Note: the PDK is modified. The flow below ran on IHP SG13G2 with a modified .lib file, in which the cells' delays, pin capacitances and power were randomly rescaled. The results are therefore not those of the original IHP SG13G2. The other PDK files (.lef, .gds, wire RC) are unchanged.

`src/rtl/mem_arbiter_if.sv`:
```
// mem_arbiter_if: request channels from the datapath plus the shared RAM port.
// The slave modport is the arbiter's view; master is the requester/RAM side.
`default_nettype none

interface mem_arbiter_if;
    logic        iREN;
    logic [31:0] iaddr;
    logic        dREN;
    logic        dWEN;
    logic [31:0] daddr;
    logic [31:0] dstore;
    logic        ihit;
    logic [31:0] iload;
    logic        dhit;
    logic [31:0] dload;
    logic        merr;
    logic        ramREN;
    logic        ramWEN;
    logic [31:0] ramaddr;
    logic [31:0] ramstore;
    logic [1:0]  ramstate;
    logic [31:0] ramload;
    logic [1:0]  gnt;

    modport slave (
        input  iREN, iaddr, dREN, dWEN, daddr, dstore, ramstate, ramload,
        output ihit, iload, dhit, dload, merr, ramREN, ramWEN, ramaddr, ramstore, gnt
    );

    modport master (
        output iREN, iaddr, dREN, dWEN, daddr, dstore, ramstate, ramload,
        input  ihit, iload, dhit, dload, merr, ramREN, ramWEN, ramaddr, ramstore, gnt
    );
endinterface

`default_nettype wire

```
`src/rtl/mem_arbiter.sv`:
```
// mem_arbiter: grants one shared RAM port to instruction fetch or data access,
// data first with a starvation bound on fetches, and a per-access timeout.
`default_nettype none

module mem_arbiter #(
    parameter int TIMEOUT      = 15,
    parameter int STARVE_LIMIT = 4
) (
    input  wire           CLK,
    input  wire           nRST,
    mem_arbiter_if.slave  bus
);

    typedef enum logic [1:0] {
        IDLE   = 2'd0,
        IFETCH = 2'd1,
        DREAD  = 2'd2,
        DWRITE = 2'd3
    } state_t;

    localparam logic [1:0] RAM_ACCESS = 2'd2;
    localparam logic [1:0] RAM_ERROR  = 2'd3;
    localparam logic [7:0] TMO_LAST   = 8'(TIMEOUT - 1);
    localparam logic [3:0] STARVE_MAX = 4'(STARVE_LIMIT);

    state_t      state_q, state_d;
    logic [7:0]  wait_q, wait_d;
    logic [3:0]  starve_q, starve_d;
    logic [31:0] req_addr_q, req_addr_d;
    logic [31:0] req_data_q, req_data_d;

    logic in_grant;
    logic owner_req;
    logic done;
    logic fin;

    always_ff @(posedge CLK or negedge nRST) begin
        if (!nRST) begin
            state_q    <= IDLE;
            wait_q     <= 8'd0;
            starve_q   <= 4'd0;
            req_addr_q <= 32'd0;
            req_data_q <= 32'd0;
        end else begin
            state_q    <= state_d;
            wait_q     <= wait_d;
            starve_q   <= starve_d;
            req_addr_q <= req_addr_d;
            req_data_q <= req_data_d;
        end
    end

    always_comb begin
        state_d      = state_q;
        wait_d       = wait_q;
        starve_d     = starve_q;
        req_addr_d   = req_addr_q;
        req_data_d   = req_data_q;
        bus.ihit     = 1'b0;
        bus.dhit     = 1'b0;
        bus.merr     = 1'b0;
        bus.iload    = 32'd0;
        bus.dload    = 32'd0;
        bus.ramREN   = 1'b0;
        bus.ramWEN   = 1'b0;
        bus.ramaddr  = 32'd0;
        bus.ramstore = 32'd0;
        bus.gnt      = state_q;
        owner_req    = 1'b0;

        in_grant = (state_q != IDLE);
        done     = (bus.ramstate == RAM_ACCESS);

        case (state_q)
            IFETCH:  owner_req = bus.iREN;
            DREAD:   owner_req = bus.dREN;
            DWRITE:  owner_req = bus.dWEN;
            default: owner_req = 1'b0;
        endcase

        // Completion, error and timeout all end the grant; they beat withdrawal.
        fin = in_grant && (done || (bus.ramstate == RAM_ERROR) || (wait_q == TMO_LAST));

        if (in_grant) begin
            bus.ramREN  = (state_q == IFETCH) || (state_q == DREAD);
            bus.ramWEN  = (state_q == DWRITE);
            bus.ramaddr = req_addr_q;
            if (state_q == DWRITE) begin
                bus.ramstore = req_data_q;
            end
        end

        if (fin) begin
            bus.ihit = (state_q == IFETCH);
            bus.dhit = (state_q != IFETCH);
            bus.merr = !done;
            if (done && state_q == IFETCH) begin
                bus.iload = bus.ramload;
            end
            if (done && state_q == DREAD) begin
                bus.dload = bus.ramload;
            end
        end

        if (!bus.iREN) begin
            starve_d = 4'd0;
        end else if (fin && state_q == IFETCH) begin
            starve_d = 4'd0;
        end else if (fin && starve_q != STARVE_MAX) begin
            starve_d = starve_q + 4'd1;
        end

        // Arbitrate on the updated starve count so the limit-th data hit hands over.
        if (!in_grant || fin) begin
            wait_d = 8'd0;
            if (starve_d == STARVE_MAX && bus.iREN) begin
                state_d    = IFETCH;
                req_addr_d = bus.iaddr;
                req_data_d = 32'd0;
            end else if (bus.dWEN) begin
                state_d    = DWRITE;
                req_addr_d = bus.daddr;
                req_data_d = bus.dstore;
            end else if (bus.dREN) begin
                state_d    = DREAD;
                req_addr_d = bus.daddr;
                req_data_d = 32'd0;
            end else if (bus.iREN) begin
                state_d    = IFETCH;
                req_addr_d = bus.iaddr;
                req_data_d = 32'd0;
            end else begin
                state_d    = IDLE;
            end
        end else if (!owner_req) begin
            state_d = IDLE;
            wait_d  = 8'd0;
        end else begin
            wait_d  = wait_q + 8'd1;
        end
    end

endmodule

`default_nettype wire

```
`src/flat_wrapper.sv`:
```
// flat-port wrapper written by rule: the top's interface ports become plain ports
module mem_arbiter_flat 
#(
    parameter int TIMEOUT      = 15,
    parameter int STARVE_LIMIT = 4
)
  (CLK, nRST, bus_iREN, bus_iaddr, bus_dREN, bus_dWEN, bus_daddr, bus_dstore, bus_ramstate, bus_ramload, bus_ihit, bus_iload, bus_dhit, bus_dload, bus_merr, bus_ramREN, bus_ramWEN, bus_ramaddr, bus_ramstore, bus_gnt);
  mem_arbiter_if bus_i ();
  input  wire CLK;
  input  wire nRST;
  input wire logic [$bits(bus_i.iREN)-1:0] bus_iREN;
  input wire logic [$bits(bus_i.iaddr)-1:0] bus_iaddr;
  input wire logic [$bits(bus_i.dREN)-1:0] bus_dREN;
  input wire logic [$bits(bus_i.dWEN)-1:0] bus_dWEN;
  input wire logic [$bits(bus_i.daddr)-1:0] bus_daddr;
  input wire logic [$bits(bus_i.dstore)-1:0] bus_dstore;
  input wire logic [$bits(bus_i.ramstate)-1:0] bus_ramstate;
  input wire logic [$bits(bus_i.ramload)-1:0] bus_ramload;
  output wire logic [$bits(bus_i.ihit)-1:0] bus_ihit;
  output wire logic [$bits(bus_i.iload)-1:0] bus_iload;
  output wire logic [$bits(bus_i.dhit)-1:0] bus_dhit;
  output wire logic [$bits(bus_i.dload)-1:0] bus_dload;
  output wire logic [$bits(bus_i.merr)-1:0] bus_merr;
  output wire logic [$bits(bus_i.ramREN)-1:0] bus_ramREN;
  output wire logic [$bits(bus_i.ramWEN)-1:0] bus_ramWEN;
  output wire logic [$bits(bus_i.ramaddr)-1:0] bus_ramaddr;
  output wire logic [$bits(bus_i.ramstore)-1:0] bus_ramstore;
  output wire logic [$bits(bus_i.gnt)-1:0] bus_gnt;
  assign bus_i.iREN = bus_iREN;
  assign bus_i.iaddr = bus_iaddr;
  assign bus_i.dREN = bus_dREN;
  assign bus_i.dWEN = bus_dWEN;
  assign bus_i.daddr = bus_daddr;
  assign bus_i.dstore = bus_dstore;
  assign bus_i.ramstate = bus_ramstate;
  assign bus_i.ramload = bus_ramload;
  assign bus_ihit = bus_i.ihit;
  assign bus_iload = bus_i.iload;
  assign bus_dhit = bus_i.dhit;
  assign bus_dload = bus_i.dload;
  assign bus_merr = bus_i.merr;
  assign bus_ramREN = bus_i.ramREN;
  assign bus_ramWEN = bus_i.ramWEN;
  assign bus_ramaddr = bus_i.ramaddr;
  assign bus_ramstore = bus_i.ramstore;
  assign bus_gnt = bus_i.gnt;
  mem_arbiter #(.TIMEOUT(TIMEOUT), .STARVE_LIMIT(STARVE_LIMIT)) u_core (.CLK(CLK), .nRST(nRST), .bus(bus_i));
endmodule
```
`config.mk`:
```
export PLATFORM = ihp-sg13g2
export DESIGN_NAME = mem_arbiter_flat
export DESIGN_NICKNAME = d
export VERILOG_FILES = /design/src/rtl/mem_arbiter_if.sv /design/src/rtl/mem_arbiter.sv /design/src/flat_wrapper.sv
export SDC_FILE = /design/constraint.sdc
export NUM_CORES = 1
export LEC_CHECK = 0
export ABC_AREA = 1
export BUFFER_PORTS_ARGS = -buffer_cell sg13g2_buf_2
export CAP_MARGIN = 20
export CORE_MARGIN = 22
export CORE_UTILIZATION = 40
export CTS_CLUSTER_SIZE = 4
export DETAILED_ROUTE_END_ITERATION = 12
export LIB_FILES = /design/modified/sg13g2_stdcell_typ_1p20V_25C.lib
export PLACE_DENSITY = 0.79
export REMOVE_ABC_BUFFERS = 1
export SYNTH_ARGS = -nofsm -noshare
export SYNTH_HDL_FRONTEND = slang
export SYNTH_SLANG_ARGS = --single-unit
export TNS_END_PERCENT = 100
```
`constraint.sdc`:
```
create_clock -name CLK -period 2 [get_ports CLK]
set_clock_uncertainty 0.15 [all_clocks]
set_input_delay 0.3 -clock CLK [delete_from_list [all_inputs] [get_ports CLK]]
set_output_delay 0.3 -clock CLK [all_outputs]
set_load 0.005 [all_outputs]
```
`ihp-sg13g2_excerpts/config.mk`:
```
# Some lines of ihp-sg13g2/config.mk
# A value set with ?= is a default, which the design's own settings replace.
export DONT_USE_CELLS += \
sg13g2_lgcp_1 \
sg13g2_sighold \
sg13g2_slgcp_1 \
sg13g2_dfrbp_2
export IO_PLACER_V ?= Metal2
export IO_PLACER_H ?= Metal3
export CORE_MARGIN ?= 17.5
export PLACE_DENSITY ?= 0.65
export MIN_ROUTING_LAYER    ?= Metal2
export MAX_ROUTING_LAYER    ?= Metal5
```
`ihp-sg13g2_excerpts/tech.lef`:
```
# Some lines of ihp-sg13g2/lef/sg13g2_tech.lef
LAYER Metal2
  TYPE ROUTING ;
  DIRECTION VERTICAL ;
  PITCH 0.48 ;
  WIDTH 0.20 ;
END Metal2
LAYER Metal3
  TYPE ROUTING ;
  DIRECTION HORIZONTAL ;
  PITCH 0.42 ;
  WIDTH 0.20 ;
END Metal3
LAYER Metal4
  TYPE ROUTING ;
  DIRECTION VERTICAL ;
  PITCH 0.48 ;
  WIDTH 0.20 ;
END Metal4
LAYER Metal5
  TYPE ROUTING ;
  DIRECTION HORIZONTAL ;
  PITCH 0.42 ;
  WIDTH 0.20 ;
END Metal5
# Some lines of ihp-sg13g2/lef/sg13g2_stdcell.lef
SITE CoreSite
  CLASS CORE ;
  SIZE 0.48 BY 3.78 ;
END CoreSite
```
`ihp-sg13g2_excerpts/setRC.tcl`:
```
# Some lines of ihp-sg13g2/setRC.tcl
# Resistance in kohm and capacitance in pF, per um of wire. Final timing uses extracted values instead.
set_layer_rc -layer Metal2 -resistance 2.53519E-03 -capacitance 1.69121E-04
set_layer_rc -layer Metal3 -resistance 1.54329E-03 -capacitance 1.82832E-04
set_layer_rc -layer Metal4 -resistance 6.31424E-04 -capacitance 1.66454E-04
set_layer_rc -layer Metal5 -resistance 6.84051E-04 -capacitance 8.57431E-05
set_wire_rc -signal -resistance 2.07259E-03 -capacitance 1.73072E-04
set_wire_rc -clock -resistance 2.48603E-03 -capacitance 1.44812E-04
```
`ihp-sg13g2_excerpts/modified/cells.lib`:
```
/* modified .lib (not the original values) */
/* Excerpt of the modified library that the flow read. It holds, for a selection of cell families,
   the type with the most total area after synthesis of the first run. Some cells of the worst setup
   path after synthesis of the first run are included. Some of that path's arcs have their delay
   table, with only the index points near the path's slews and loads. Further tables are examples,
   with their first few index points only. Other cells, attributes and tables are omitted. */
/* /design/modified/sg13g2_stdcell_typ_1p20V_25C.lib (modified) */
library (sg13g2_stdcell_typ_1p20V_25C) {
  delay_model : table_lookup;
  capacitive_load_unit (1,pf);
  leakage_power_unit : "1pW";
  time_unit : "1ns";
  voltage_unit : "1V";
  nom_voltage : 1.2;
  power_lut_template (POWER_7x7ds1) {
    variable_1 : input_transition_time;
    variable_2 : total_output_net_capacitance;
  }
  lu_table_template (TIMING_DELAY_7x7ds1) {
    variable_1 : input_net_transition;
    variable_2 : total_output_net_capacitance;
  }
  power_lut_template (passive_POWER_7x1ds1) {
    variable_1 : input_transition_time;
  }
  cell (sg13g2_a21oi_1) {
    area : 9.072;
    cell_leakage_power : 73.2653;
    pin (Y) {
      direction : "output";
      function : "!((A1*A2)+B1)";
      timing () {
        related_pin : "A1";
        timing_sense : negative_unate;
        timing_type : combinational;
        cell_rise (TIMING_DELAY_7x7ds1) {
          index_1 ("0.0186, 0.0966");
          index_2 ("0.001, 0.0234, 0.039");
          values ( \
            "0.0530085, 0.201934, 0.303672", \
            "0.082092, 0.238613, 0.340829" \
          );
        }
      }
    }
    pin (A1) {
      direction : "input";
      capacitance : 0.00241114;
    }
    pin (A2) {
      direction : "input";
      capacitance : 0.00243959;
    }
    pin (B1) {
      direction : "input";
      capacitance : 0.00230263;
    }
  }
  cell (sg13g2_and3_1) {
    area : 12.7008;
    cell_leakage_power : 121.729;
    pin (X) {
      direction : "output";
      function : "(A*B*C)";
      timing () {
        related_pin : "A";
        timing_sense : positive_unate;
        timing_type : combinational;
        cell_rise (TIMING_DELAY_7x7ds1) {
          index_1 ("0.0186, 0.0966");
          index_2 ("0.001, 0.0234");
          values ( \
            "0.0925974, 0.170473", \
            "0.125351, 0.203753" \
          );
        }
      }
    }
    pin (A) {
      direction : "input";
      capacitance : 0.00185108;
    }
    pin (B) {
      direction : "input";
      capacitance : 0.00183552;
    }
    pin (C) {
      direction : "input";
      capacitance : 0.00184141;
    }
  }
  cell (sg13g2_buf_1) {
    area : 7.2576;
    cell_leakage_power : 100.388;
    pin (X) {
      direction : "output";
      function : "A";
    }
    pin (A) {
      direction : "input";
      capacitance : 0.00172018;
    }
  }
  cell (sg13g2_buf_16) {
    area : 45.36;
    pin (X) {
      direction : "output";
      function : "A";
      timing () {
        related_pin : "A";
        timing_sense : positive_unate;
        timing_type : combinational;
        cell_rise (TIMING_DELAY_7x7ds1) {
          index_1 ("0.0186, 0.0966");
          index_2 ("0.001, 0.3744, 0.624");
          values ( \
            "0.0694023, 0.161128, 0.215764", \
            "0.116076, 0.209282, 0.263803" \
          );
        }
      }
    }
    pin (A) {
      direction : "input";
      capacitance : 0.0129579;
    }
  }
  cell (sg13g2_buf_8) {
    area : 23.5872;
    pin (X) {
      direction : "output";
      function : "A";
      timing () {
        related_pin : "A";
        timing_sense : positive_unate;
        timing_type : combinational;
        cell_rise (TIMING_DELAY_7x7ds1) {
          index_1 ("0.0186, 0.0966");
          index_2 ("0.001, 0.1872");
          values ( \
            "0.0692793, 0.159602", \
            "0.116161, 0.207942" \
          );
        }
      }
    }
    pin (A) {
      direction : "input";
      capacitance : 0.00650999;
    }
  }
  cell (sg13g2_dfrbpq_1) {
    area : 48.9888;
    cell_leakage_power : 428.833;
    pin (Q) {
      direction : "output";
      function : "IQ";
      timing () {
        related_pin : "CLK";
        timing_sense : non_unate;
        timing_type : rising_edge;
        cell_rise (TIMING_DELAY_7x7ds1) {
          index_1 ("0.0186, 0.0966, 0.174");
          index_2 ("0.001, 0.0234, 0.039");
          values ( \
            "0.109418, 0.155089, 0.18541", \
            "0.135718, 0.181791, 0.212194", \
            "0.153686, 0.199675, 0.23007" \
          );
        }
      }
    }
    pin (CLK) {
      direction : "input";
      capacitance : 0.00274198;
      internal_power () {
        rise_power (passive_POWER_7x1ds1) {
          index_1 ("0.0186, 0.0966");
          values ( \
            "0.0100526, 0.00970106" \
          );
        }
      }
    }
    pin (D) {
      direction : "input";
      capacitance : 0.00140542;
    }
    pin (RESET_B) {
      direction : "input";
      capacitance : 0.00503579;
    }
    ff (IQ,IQN) {
      clear : "RESET_B'";
      clocked_on : "CLK";
      next_state : "D";
    }
  }
  cell (sg13g2_inv_1) {
    area : 5.4432;
    cell_leakage_power : 39.062;
    pin (Y) {
      direction : "output";
      function : "!(A)";
      timing () {
        related_pin : "A";
        timing_sense : negative_unate;
        timing_type : combinational;
        cell_rise (TIMING_DELAY_7x7ds1) {
          index_1 ("0.0186, 0.0966, 0.174");
          index_2 ("0.001, 0.0234");
          values ( \
            "0.0168631, 0.0696155", \
            "0.0326634, 0.104451", \
            "0.0405566, 0.132045" \
          );
        }
      }
      internal_power () {
        related_pin : "A";
        rise_power (POWER_7x7ds1) {
          index_1 ("0.0186, 0.0966");
          index_2 ("0.001, 0.0234");
          values ( \
            "0.000941389, 0.00121057", \
            "0.00094111, 0.00106073" \
          );
        }
      }
    }
    pin (A) {
      direction : "input";
      capacitance : 0.00275275;
    }
  }
  cell (sg13g2_nand2_1) {
    area : 7.2576;
    cell_leakage_power : 41.4353;
    pin (Y) {
      direction : "output";
      function : "!(A*B)";
      internal_power () {
        related_pin : "B";
        rise_power (POWER_7x7ds1) {
          index_1 ("0.0186, 0.0966, 0.174");
          index_2 ("0.001, 0.0234, 0.039");
          values ( \
            "0.00140025, 0.00150616, 0.00148844", \
            "0.00129074, 0.00140844, 0.00141217", \
            "0.00137425, 0.00136417, 0.00139081" \
          );
        }
      }
    }
    pin (A) {
      direction : "input";
      capacitance : 0.00297251;
    }
    pin (B) {
      direction : "input";
      capacitance : 0.00306746;
    }
  }
  cell (sg13g2_nand2b_2) {
    area : 14.5152;
    pin (Y) {
      direction : "output";
      function : "!(!A_N*B)";
      timing () {
        related_pin : "B";
        timing_sense : negative_unate;
        timing_type : combinational;
        cell_fall (TIMING_DELAY_7x7ds1) {
          index_1 ("0.0186, 0.0966");
          index_2 ("0.001, 0.0468");
          values ( \
            "0.0277715, 0.130387", \
            "0.0490339, 0.17208" \
          );
        }
      }
    }
    pin (A_N) {
      direction : "input";
      capacitance : 0.00226567;
    }
    pin (B) {
      direction : "input";
      capacitance : 0.00578413;
    }
  }
  cell (sg13g2_nor2_1) {
    area : 7.2576;
    cell_leakage_power : 40.6325;
    pin (Y) {
      direction : "output";
      function : "!(A+B)";
    }
    pin (A) {
      direction : "input";
      capacitance : 0.00322312;
    }
    pin (B) {
      direction : "input";
      capacitance : 0.0030942;
    }
  }
  cell (sg13g2_nor2b_2) {
    area : 12.7008;
    pin (Y) {
      direction : "output";
      function : "!(A+!B_N)";
      timing () {
        related_pin : "B_N";
        timing_sense : positive_unate;
        timing_type : combinational;
        cell_rise (TIMING_DELAY_7x7ds1) {
          index_1 ("0.0186, 0.0966");
          index_2 ("0.001, 0.0468");
          values ( \
            "0.100553, 0.273897", \
            "0.149228, 0.322723" \
          );
        }
      }
    }
    pin (A) {
      direction : "input";
      capacitance : 0.00601195;
    }
    pin (B_N) {
      direction : "input";
      capacitance : 0.0028413;
    }
  }
  cell (sg13g2_o21ai_1) {
    area : 9.072;
    cell_leakage_power : 64.5864;
    pin (Y) {
      direction : "output";
      function : "!((A1+A2)*B1)";
      timing () {
        related_pin : "A1";
        timing_sense : negative_unate;
        timing_type : combinational;
        cell_rise (TIMING_DELAY_7x7ds1) {
          index_1 ("0.0186, 0.0966");
          index_2 ("0.001, 0.0234");
          values ( \
            "0.0447838, 0.14983", \
            "0.0638834, 0.171541" \
          );
        }
      }
      timing () {
        related_pin : "A2";
        timing_sense : negative_unate;
        timing_type : combinational;
        cell_rise (TIMING_DELAY_7x7ds1) {
          index_1 ("0.0966, 0.174, 0.3294");
          index_2 ("0.001, 0.0234");
          values ( \
            "0.0588913, 0.168835", \
            "0.0727231, 0.192153", \
            "0.0926784, 0.2355" \
          );
        }
      }
    }
    pin (A1) {
      direction : "input";
      capacitance : 0.0034727;
    }
    pin (A2) {
      direction : "input";
      capacitance : 0.00344082;
    }
    pin (B1) {
      direction : "input";
      capacitance : 0.00330592;
    }
  }
  cell (sg13g2_or2_1) {
    area : 9.072;
    cell_leakage_power : 72.3838;
    pin (X) {
      direction : "output";
      function : "(A+B)";
      timing () {
        related_pin : "A";
        timing_sense : positive_unate;
        timing_type : combinational;
        cell_rise (TIMING_DELAY_7x7ds1) {
          index_1 ("0.0186, 0.0966");
          index_2 ("0.001, 0.0234, 0.039");
          values ( \
            "0.054112, 0.117447, 0.159143", \
            "0.0897892, 0.153627, 0.195373" \
          );
        }
      }
    }
    pin (A) {
      direction : "input";
      capacitance : 0.0017775;
    }
    pin (B) {
      direction : "input";
      capacitance : 0.00165393;
    }
  }
}
```
The following results are with the modified .lib, not the original.
# Cells and area after synthesis of the first run, for the excerpt's cell types
[synth_cells_by_type]
columns = ["lib_cell", "n", "total_area_um2"]
rows = [
  ["dfrbpq_1", 78, 3821.1],
  ["nand2_1", 246, 1785.4],
  ["inv_1", 195, 1061.4],
  ["o21ai_1", 108, 979.8],
  ["nand2b_2", 20, 290.3],
  ["buf_1", 24, 174.2],
  ["buf_8", 5, 117.9],
  ["buf_16", 2, 90.7],
  ["nor2_1", 8, 58.1],
  ["and3_1", 2, 25.4],
  ["nor2b_2", 1, 12.7],
  ["a21oi_1", 1, 9.1],
  ["or2_1", 1, 9.1],
  ["other types (8)", 49, 464.5],
  ["total", 740, 8899.6],
]

# Cell delays on the worst setup path before layout of the first run
# OpenSTA, ideal clock, no wires.
[synth_path_start]
kind = "input to register"
port_arrival_ns = 0.3000
[synth_arcs]
columns = ["lib_cell", "arc", "edges", "in_slew_ns", "fanout", "load_cap_pF", "arc_delay_ns"]
rows = [
  ["inv_1", "A -> Y", "rise -> fall", 0.0000, 1, 0.0032, 0.0162],
  ["o21ai_1", "B1 -> Y", "fall -> rise", 0.0109, 1, 0.0066, 0.0287],
  ["buf_8", "A -> X", "rise -> rise", 0.0691, 8, 0.0236, 0.1107],
  ["nand3_1", "A -> Y", "rise -> fall", 0.0342, 3, 0.0089, 0.0991],
  ["o21ai_1", "A2 -> Y", "fall -> rise", 0.0997, 1, 0.0029, 0.0688],
  ["nor2b_2", "B_N -> Y", "rise -> rise", 0.0515, 2, 0.0046, 0.1347],
  ["nand2_1", "B -> Y", "rise -> fall", 0.0539, 2, 0.0052, 0.0652],
  ["o21ai_1", "A1 -> Y", "fall -> rise", 0.0453, 2, 0.0086, 0.0875],
  ["buf_8", "A -> X", "rise -> rise", 0.0818, 10, 0.0624, 0.1374],
  ["buf_16", "A -> X", "rise -> rise", 0.0575, 10, 0.0588, 0.1070],
  ["nand2b_2", "B -> Y", "rise -> fall", 0.0374, 1, 0.0027, 0.0369],
  ["inv_1", "A -> Y", "fall -> rise", 0.0254, 1, 0.0036, 0.0245],
  ["o21ai_1", "A1 -> Y", "rise -> fall", 0.0198, 1, 0.0014, 0.0325],
]
[synth_capture]
arrival_ns = 1.2491
t_required_ns = 1.7677
setup_slack_ns = 0.5186

The following results are with the modified .lib, not the original.
==> impl_metrics.tcl, run 1 <==
set metrics [dict create \
    num_vias 5513 \
    violations "fanout limit" \
    final.min_clock_period_ps 1851 \
    crit_buf_inv 5 \
    arrival_ps 1950 \
    final.fill_count 1181 \
    worstPathRequired_ps 2100 \
    worstReg2RegStart "u_core.wait_q[3]" \
    cpLargestDelayFamily "simple AND/OR/NAND/NOR gates" \
    cpMostUsedCell "o21ai_1" \
    power_mw 4.282 \
    antenna_found_initial 0 \
    gp_congestion 0.6166 \
    slew_headroom_pct 88.86 \
    clk_pin_slew_worst_paths_ps 30 \
    start_util_pct 40.57 \
    hp-class "in2reg" \
    drc 0 \
    hold_path_depth 3 \
    clk_path_buf_depth 2 \
    hold_viol_final 0 \
    synth-seq-area-share_pct 42.94 \
    synthDistinctLibCells 21 \
    dr.first_iter.drc_count 289 \
    wl_per_cell_um 22.48 \
    fin_area_um2 13260 \
    grt_pass1_wl_um 38100 \
    drt-total-wl_um 25510 \
    final_common_cell "buf_2" \
    first_pass_iters 4 \
    status "finished, violations left" \
    r2r-end "u_core.req_addr_q[30]" \
    worstHoldStart "bus_dstore[24]" \
    cp_slowest_cell "nand3_1" \
    io_pins 270 \
    p_leak_nw 382.6 \
    syn_inst 740 \
    postRouteAntennaNets 0 \
    worst_pin_slew_ps 279.4 \
    reg2reg_slack_ps 150 \
    path_cells "nand2_2 > inv_1 > nand2_1 > o21ai_1 > nand3_1 > o21ai_1 > nor2b_2 > nand2_1 > o21ai_1 > buf_2 > buf_2 > buf_2 > nand2b_1 > inv_1 > o21ai_1" \
    cts_sinks 78 \
    critPathMaxStageDelay_ps 170 \
    vias_per_cell 4.857 \
    start_kind "register" \
    tritoncts "done" \
    yosysWarnings 1 \
    layout_common_cells "buf_2 (288), nand2_1 (246), inv_1 (195)" \
    setup_violations 0 \
    grt_use_total_pct 9.041 \
    maxCapViolCount 0 \
    grt_max_degree 17 \
    final_nets 1270 \
    dieArea_um2 37310 \
    ir_drop_mv 3.505 \
    synth.ff_latch_count 78 \
    clk_latency_ps 330 \
    drive_gt1_share_pct 29.69 \
    die_h_um 193.2 \
    postPlaceCellArea_um2 11540 \
    numCtsBuffers 17 \
    crit_path_end_kind "register" \
    rows 39 \
    syn_area_per_cell_um2 12.03 \
    n_antenna_cell 0 \
    grt_overflow 0 \
    fin_tns_setup_ps 0 \
    reg2reg_depth 15 \
    cp-startpoint "u_core.wait_q[3]" \
    report.final.slew_viol_count 0 \
    fmax_mhz 540.3 \
    clockRootBuffer "buf_8" \
    grt_pass1_vias 5591 \
    nWellTaps 0 \
    path_class "reg2reg" \
    p_per_area_nw_per_um2 322.9 \
    drv_fanout 1 \
    crit_fanout 7 \
    port_buffers 269 \
    synthesis.area_um2 8900 \
    placeableCoreArea_um2 21940 \
    fin_crit_sh_pct 92.53 \
    area_growth_pct 48.97 \
    die_w_um 193.2 \
    htree_levels 4 \
    dp_hpwl_um 20340 \
    worstHoldEndpoint "u_core.req_data_q[24]" \
]
-- where the power goes --
part	internal [mW]	switching (mW)
Clock	0.836	0.438
Combinational	0.313	0.457
Sequential	2.16	0.0772
-- worst min-delay path, delay by kind of cell --
kind | cells | cell delay [ps]
simple gates | 1 | 50
buf+inv | 1 | 70
compound gates | 1 | 50
-- how the worst max path moves through the flow --
stage / depth (start not counted) / end
finish: 15 / u_core.req_addr_q[30]
detailed placement: 13 / u_core.req_addr_q[15]
global placement: 13 / u_core.req_addr_q[15]
CTS: 13 / u_core.req_addr_q[15]
floorplan: 10 / u_core.req_addr_q[0]
global route: 17 / u_core.req_addr_q[30]
-- through the flow --
| stage | utilization, % | setup slack, ps | hold slack, ps | std cells |
|---|---|---|---|---|
| 3_5_place_dp | 52.61 | 7.248 | 53.57 | 1058 |
| 4_1_cts | 59.98 | 20.65 | 0.09881 | 1128 |
| 3_3_place_gp | 52.61 | 80.42 | 50.80 | 1058 |
| 6_report | 60.44 | 149.3 | 16.44 | 1135 |
| 2_1_floorplan | - | -675.8 | 43.56 | 702 |
| 5_1_grt | 60.44 | -13.49 | 2.803 | 1135 |
-- state kept, by name (all words and copies together) (netlist names) --
| signal | flops |
|---|---|
| u_core.bus.gnt | 2 |
| u_core.req_addr_q | 32 |
| u_core.req_data_q | 32 |
| u_core.starve_q | 4 |
| u_core.wait_q | 8 |
-- cells by family (layout without fill, tap and decap cells) --
logic type	Yosys count	after routing	share of synthesized area (%)
AOI/OAI and AO/OA	109	109	11.11
and+or+nand+nor	318	318	28.66
DFF	78	78	42.94
buffers and inverters	235	630	17.29
-- cell usage after synthesis, drive strengths merged --
library cell  instances  area [um^2]
and3                  2        25.40
inv                 197         1076
nor2b                 1        12.70
nand3                14        127.0
o21ai               108        979.8
or2                   1        9.072
nor2                  9        68.95
nand2               248         1807
nand4                 1        10.89
a21oi                 1        9.072
nand2b               42        489.9
buf                  38        462.7
dfrbpq               78         3821
-- final cells by class --
class                      instances  area, um^2  area share [%]
multi-input combinational        427        3544           26.73
clock buffer                      19       778.4           5.871
timing repair buffer             414        4039           30.46
sequential                        78        3821           28.82
inverter                         197        1076           8.116
-- repair_timing --
item / CTS / global route
setup buffers: 0 / 6
pin swaps: 0 / 3
setup endpoints to repair: 8 / 49
endpoints found under the hold margin: 51 / 1
hold buffers: 51 / 1
resized for setup: 2 / 6
cloned: 0 / 0
-- per-layer routing --
layer	GRT usage, %	wire length [um]
Metal3	14.60	11860
Metal5	0	0
Metal4	0.2929	986
Metal2	22.16	12670
Note: power is estimated with default switching activity, not from simulation.
==> run 2, diff against run 1 <==
- PLACE_DENSITY: 0.79 -> unset
- PLACE_DENSITY_LB_ADDON: unset -> 0.05
The following results are with the modified .lib, not the original.
==> run 2 against run 1 <==
  * The run still ends with fanout limit unresolved
  * Wire length rose by 1.5%
  * Critical path type is now reg2out
  * Utilization fell by 0.21 points
  * Final cell count shrank 0.53%
  * Via count down 2.7%
  * Sequential share of layout area increased by 0.099 points
  * Critical endpoint is now bus_ramaddr[12]
  * Global-route usage grew 0.20 points
  * Maximum frequency rose by 0.76%
  * Hold slack lost 1.7 ps
  * Clock-buffer cell count unchanged
==> impl_metrics.tcl, run 2 (same netlist as run 1, synthesis figures left out) <==
set metrics [dict create \
    critPathMaxStageDelay_ps 180 \
    ff_latch_area_um2 3821 \
    path_cells "nor2_1 > inv_2 > buf_1 > buf_2 > buf_4 > nand2_1 > inv_1 > buf_2" \
    report.final.slew_viol_count 0 \
    start_util_pct 40.57 \
    area_growth_pct 48.46 \
    start_kind "register" \
    p_per_area_nw_per_um2 323.5 \
    crit_fanout 8 \
    route.metal4.wl_um 246 \
    crit_buf_inv 6 \
    numCtsBuffers 17 \
    nWellTaps 0 \
    worst_pin_slew_ps 288.9 \
    tritoncts "done" \
    hold_viol_final 0 \
    n_antenna_cell 0 \
    crit_path_end_kind "output port" \
    ir_drop_mv 6.675 \
    layout_common_cells "buf_2 (283), nand2_1 (246), inv_1 (195)" \
    path_class "reg2out" \
    dieArea_um2 37310 \
    die_w_um 193.2 \
    cpLargestDelayFamily "buffers and inverters" \
    final.min_clock_period_ps 1837 \
    hp-class "in2reg" \
    num_vias 5362 \
    clk_pin_slew_worst_paths_ps 30 \
    drive_gt1_share_pct 29.32 \
    clk_latency_ps 330 \
    fmax_mhz 544.4 \
    grt_pass1_wl_um 38760 \
    cpMostUsedCell "buf_2" \
    gp_congestion 0.6299 \
    worstPathRequired_ps 1550 \
    fin_tns_setup_ps 0 \
    grt_max_degree 17 \
    setup_ws_ps 163.2 \
    htree_levels 4 \
    final_common_cell "buf_2" \
    setup_violations 0 \
    maxCapViolCount 0 \
    reg_top3 "u_core.req_addr_q x32, u_core.req_data_q x32, u_core.wait_q x8" \
    drt-total-wl_um 25890 \
    clk_path_buf_depth 2 \
    arrival_ps 1390 \
    pre_cts_ws_ps 133.9 \
    multi_input_area_um2 3547 \
    postRouteAntennaNets 0 \
    clockRootBuffer "buf_8" \
    io_pins 270 \
    fin_crit_sh_pct 91.84 \
    rows 39 \
    wl_per_cell_um 22.93 \
    drv_fanout 1 \
    final.fill_count 1251 \
    first_pass_iters 4 \
    status "finished, violations left" \
    drc 0 \
    final_nets 1264 \
    port_buffers 269 \
    metal2Wirelength_um 13920 \
    die_h_um 193.2 \
    grt_use_total_pct 9.240 \
    grt_overflow 0 \
    grt_pass1_vias 5704 \
    vias_per_cell 4.749 \
    metal3WireLength_um 11710 \
    p_leak_nw 377.1 \
    dp_hpwl_um 21680 \
    power_mw 4.275 \
    slew_headroom_pct 88.48 \
    placeableCoreArea_um2 21940 \
    cts_sinks 78 \
    violations "fanout limit" \
    antenna_found_initial 0 \
    cp_slowest_cell "dfrbpq_1" \
    dr.first_iter.drc_count 197 \
]
## run 2: metal layers
| metal | global-route usage (%) | vias up | share of wire, % |
|---|---|---|---|
| Metal2 | 22.57 | 2321 | 54 |
| Metal3 | 15.21 | 56 | 45 |
| Metal5 | 0 | - | 0 |
| Metal4 | 0 | 0 | 0.95 |
| Metal1 | - | 2985 | - |
## run 2: path summary, 6_finish.rpt
kind	startpoint	endpoint	cells past startpoint	slack, ps
worst max-delay path	u_core.bus.gnt[1]	bus_ramaddr[12]	8	160
worst min-delay path	bus_daddr[15]	u_core.req_addr_q[15]	3	10
worst max register to register	u_core.wait_q[6]	u_core.req_data_q[7]	12	230
worst min register to register	u_core.req_addr_q[28]	u_core.req_addr_q[28]	2	60
max in group asynchronous	nRST	u_core.req_data_q[14]	3	1040
min in group asynchronous	nRST	u_core.req_data_q[3]	1	30
## run 2: power breakdown
group	internal (mW)	total [mW]	switching, mW
combinational	0.307	0.751	0.445
clock	0.837	1.28	0.448
sequential	2.16	2.24	0.0790
## run 2: final cells by class
| type | instances | area share, % |
|---|---|---|
| Inverter | 197 | 8.143 |
| Sequential cell | 78 | 28.92 |
| Timing Repair Buffer | 408 | 30.20 |
| Multi-Input combinational cell | 427 | 26.85 |
| Clock buffer | 19 | 5.891 |
## run 2: metrics by stage
stage	std cells	hold slack (ps)	instance area, um^2	util, %
floorplan	702	43.56	8437	-
global placement	1051	50.88	11480	52.33
detailed placement	1051	53.80	11480	52.33
CTS	1125	0.7656	13160	59.98
global route	1129	4.695	13210	60.23
finish	1129	14.76	13210	60.23
## run 2: worst reg2reg max path, stage by stage, from the launching register on
cell,delay [ps]
dfrbpq_1,130
nor2_1,80
nand2_1,60
o21ai_1,130
buf_1,180
nor2_1,80
inv_1,30
o21ai_1,120
inv_1,130
buf_2,190
buf_1,230
nand2_1,100
o21ai_1,70
## run 2: what timing repair did
action	CTS	global route
setup buffers	0	3
pin swaps	0	1
cloned	0	0
hold buffers	55	1
gates resized for setup	1	5
setup endpoints to repair	8	75
endpoints found under the hold margin	55	1
==> run 3, diff against run 2 <==
- CORE_ASPECT_RATIO: unset -> 2
- HOLD_SLACK_MARGIN: unset -> 0.03
The following results are with the modified .lib, not the original.
==> run 3 against run 2 <==
  * The flow still finishes with violations (fanout limit)
  * Worst setup slack got worse by 19 ps
  * Via count increased by 2.6%
  * Wire length increased by 2.4%
  * Utilization increased by 1.9 points
  * Hold slack improved by 40 ps
  * Sequential cell count unchanged
  * Power increased by 0.65%
==> impl_metrics.tcl, run 3 (same netlist as run 1, synthesis figures left out) <==
set metrics [dict create \
    status "finished, violations left" \
    violations "fanout limit" \
    vias_per_cell 4.770 \
    num_vias 5500 \
    report.final.slew_viol_count 0 \
    drive_gt1_share_pct 29.05 \
    metal3WireLength_um 12920 \
    reg_top3 "u_core.req_addr_q x32, u_core.req_data_q x32, u_core.wait_q x8" \
    ir_drop_mv 5.462 \
    clk_pin_slew_worst_paths_ps 30 \
    p_int_mw 3.319 \
    switchingPower_mw 0.9826 \
    cpLargestDelayFamily "simple AND/OR/NAND/NOR gates" \
    n_antenna_cell 0 \
    final_nets 1288 \
    hp-class "in2reg" \
    first_pass_iters 4 \
    rsz0062_at_grt "yes" \
    p_per_area_nw_per_um2 316.9 \
    worst_pin_slew_ps 274.4 \
    fin_crit_sh_pct 92.79 \
    nWellTaps 0 \
    numCtsBuffers 17 \
    port_buffers 269 \
    hold_ws_ps 55.08 \
    dp_hpwl_um 21980 \
    gp_congestion 0.6251 \
    clk_latency_ps 330 \
    power.share.clock_pct 29.9 \
    final.fill_count 1229 \
    htree_levels 4 \
    slew_headroom_pct 89.05 \
    dieArea_um2 38110 \
    critical_path_depth 15 \
    grt_max_degree 17 \
    seq_power_share_pct 52.0 \
    hold_path_depth 4 \
    fin_tns_setup_ps 0 \
    io_pins 270 \
    crit_path_end_kind "register" \
    critPathMaxStageDelay_ps 200 \
    combPwrFrac_pct 18.1 \
    cts_sinks 78 \
    rows 55 \
    dr.first_iter.drc_count 186 \
    placeableCoreArea_um2 21850 \
    grt_overflow 0 \
    crit_buf_inv 5 \
    layout_common_cells "buf_2 (288), nand2_1 (246), inv_1 (195)" \
    area_growth_pct 52.56 \
    path_cells "inv_2 > nand2_1 > inv_1 > nand2_1 > o21ai_1 > nand3_1 > o21ai_1 > nor2b_2 > nand2_1 > o21ai_1 > buf_4 > buf_1 > nand2b_1 > inv_1 > o21ai_1" \
    antenna_found_initial 0 \
    p_leak_nw 368.7 \
    path_class "reg2reg" \
    wl_per_cell_um 22.99 \
    drc 0 \
    tritoncts "done" \
    final_common_cell "buf_2" \
    swShare_pct 22.84 \
    cpMostUsedCell "o21ai_1" \
    metal2Wirelength_um 13230 \
    hold_viol_final 0 \
    die_h_um 254.9 \
    route.metal4.wl_um 352 \
    drt-total-wl_um 26500 \
    clk_path_buf_depth 2 \
    grt_pass1_vias 5641 \
    maxCapViolCount 0 \
    highest_layer "Metal4" \
    cp_slowest_cell "buf_4" \
    final.min_clock_period_ps 1856 \
    die_w_um 149.5 \
    postRouteAntennaNets 0 \
    drv_fanout 1 \
    setup_violations 0 \
    reg2reg_depth 15 \
    worstPathRequired_ps 2100 \
    arrival_ps 1960 \
    clockRootBuffer "buf_8" \
    start_kind "register" \
    crit_fanout 7 \
    grt_pass1_wl_um 38740 \
    grt_use_total_pct 9.317 \
    start_util_pct 40.72 \
    fmax_mhz 538.9 \
]
==> run 3: area by class of cell <==
| class | count | area (um^2) | share of cell area, % |
|---|---|---|---|
| sequential | 78 | 3821 | 28.14 |
| timing repair buffer | 432 | 4362 | 32.13 |
| inverter | 197 | 1076 | 7.925 |
| multi-input combinational | 427 | 3540 | 26.07 |
| clock buffer | 19 | 778.4 | 5.733 |
==> run 3: path summary, 6_finish.rpt <==
| kind | from | to | slack (ps) |
|---|---|---|---|
| max | u_core.wait_q[0] | u_core.req_addr_q[1] | 140 |
| min | bus_iaddr[5] | u_core.req_addr_q[5] | 60 |
| min reg2reg | u_core.req_data_q[27] | u_core.req_data_q[27] | 60 |
| max reg2reg | u_core.wait_q[0] | u_core.req_addr_q[1] | 140 |
| min in group asynchronous | nRST | u_core.req_addr_q[29] | 490 |
| max in group asynchronous | nRST | u_core.wait_q[1] | 640 |
==> run 3: repair_timing <==
item / CTS / global route
hold endpoints to repair: 65 / 6
gates resized for setup: 0 / 10
hold buffers: 70 / 6
setup buffers: 0 / 3
setup endpoints to repair: 0 / 84
==> run 3: tightest hold or removal path, stage by stage <==
cell and delay, ps:
buf_2 70, nand2b_1 80, inv_1 30, o21ai_1 40
==> run 3: layer usage <==
layer	vias up	global-route usage [%]
Metal5	-	0
Metal4	0	0.07187
Metal3	58	15.69
Metal2	2409	22.14
Metal1	3033	-
==> run 3: power groups by stage <==
stage | clock (mW) | sequential [mW] | combinational (mW)
after global placement | 0 | 2.25 | 0.720
final | 1.29 | 2.24 | 0.779
after global routing | 1.37 | 2.25 | 0.891
after detailed placement | 0 | 2.25 | 0.723
after floorplan | 0 | 2.23 | 0.349
after CTS | 1.32 | 2.24 | 0.785
==> run 3: per-stage QoR <==
stage	setup WS (ps)	instance area, um^2	util (%)	power, mW	instances
after detailed placement	92.95	11510	52.67	2.978	1055
after CTS	65.86	13430	61.46	4.339	1144
after global placement	96.19	11510	52.67	2.974	1055
final	144.3	13580	62.13	4.302	1153
after floorplan	-675.8	8437	-	2.584	702
after global routing	-52.43	13580	62.13	4.514	1153
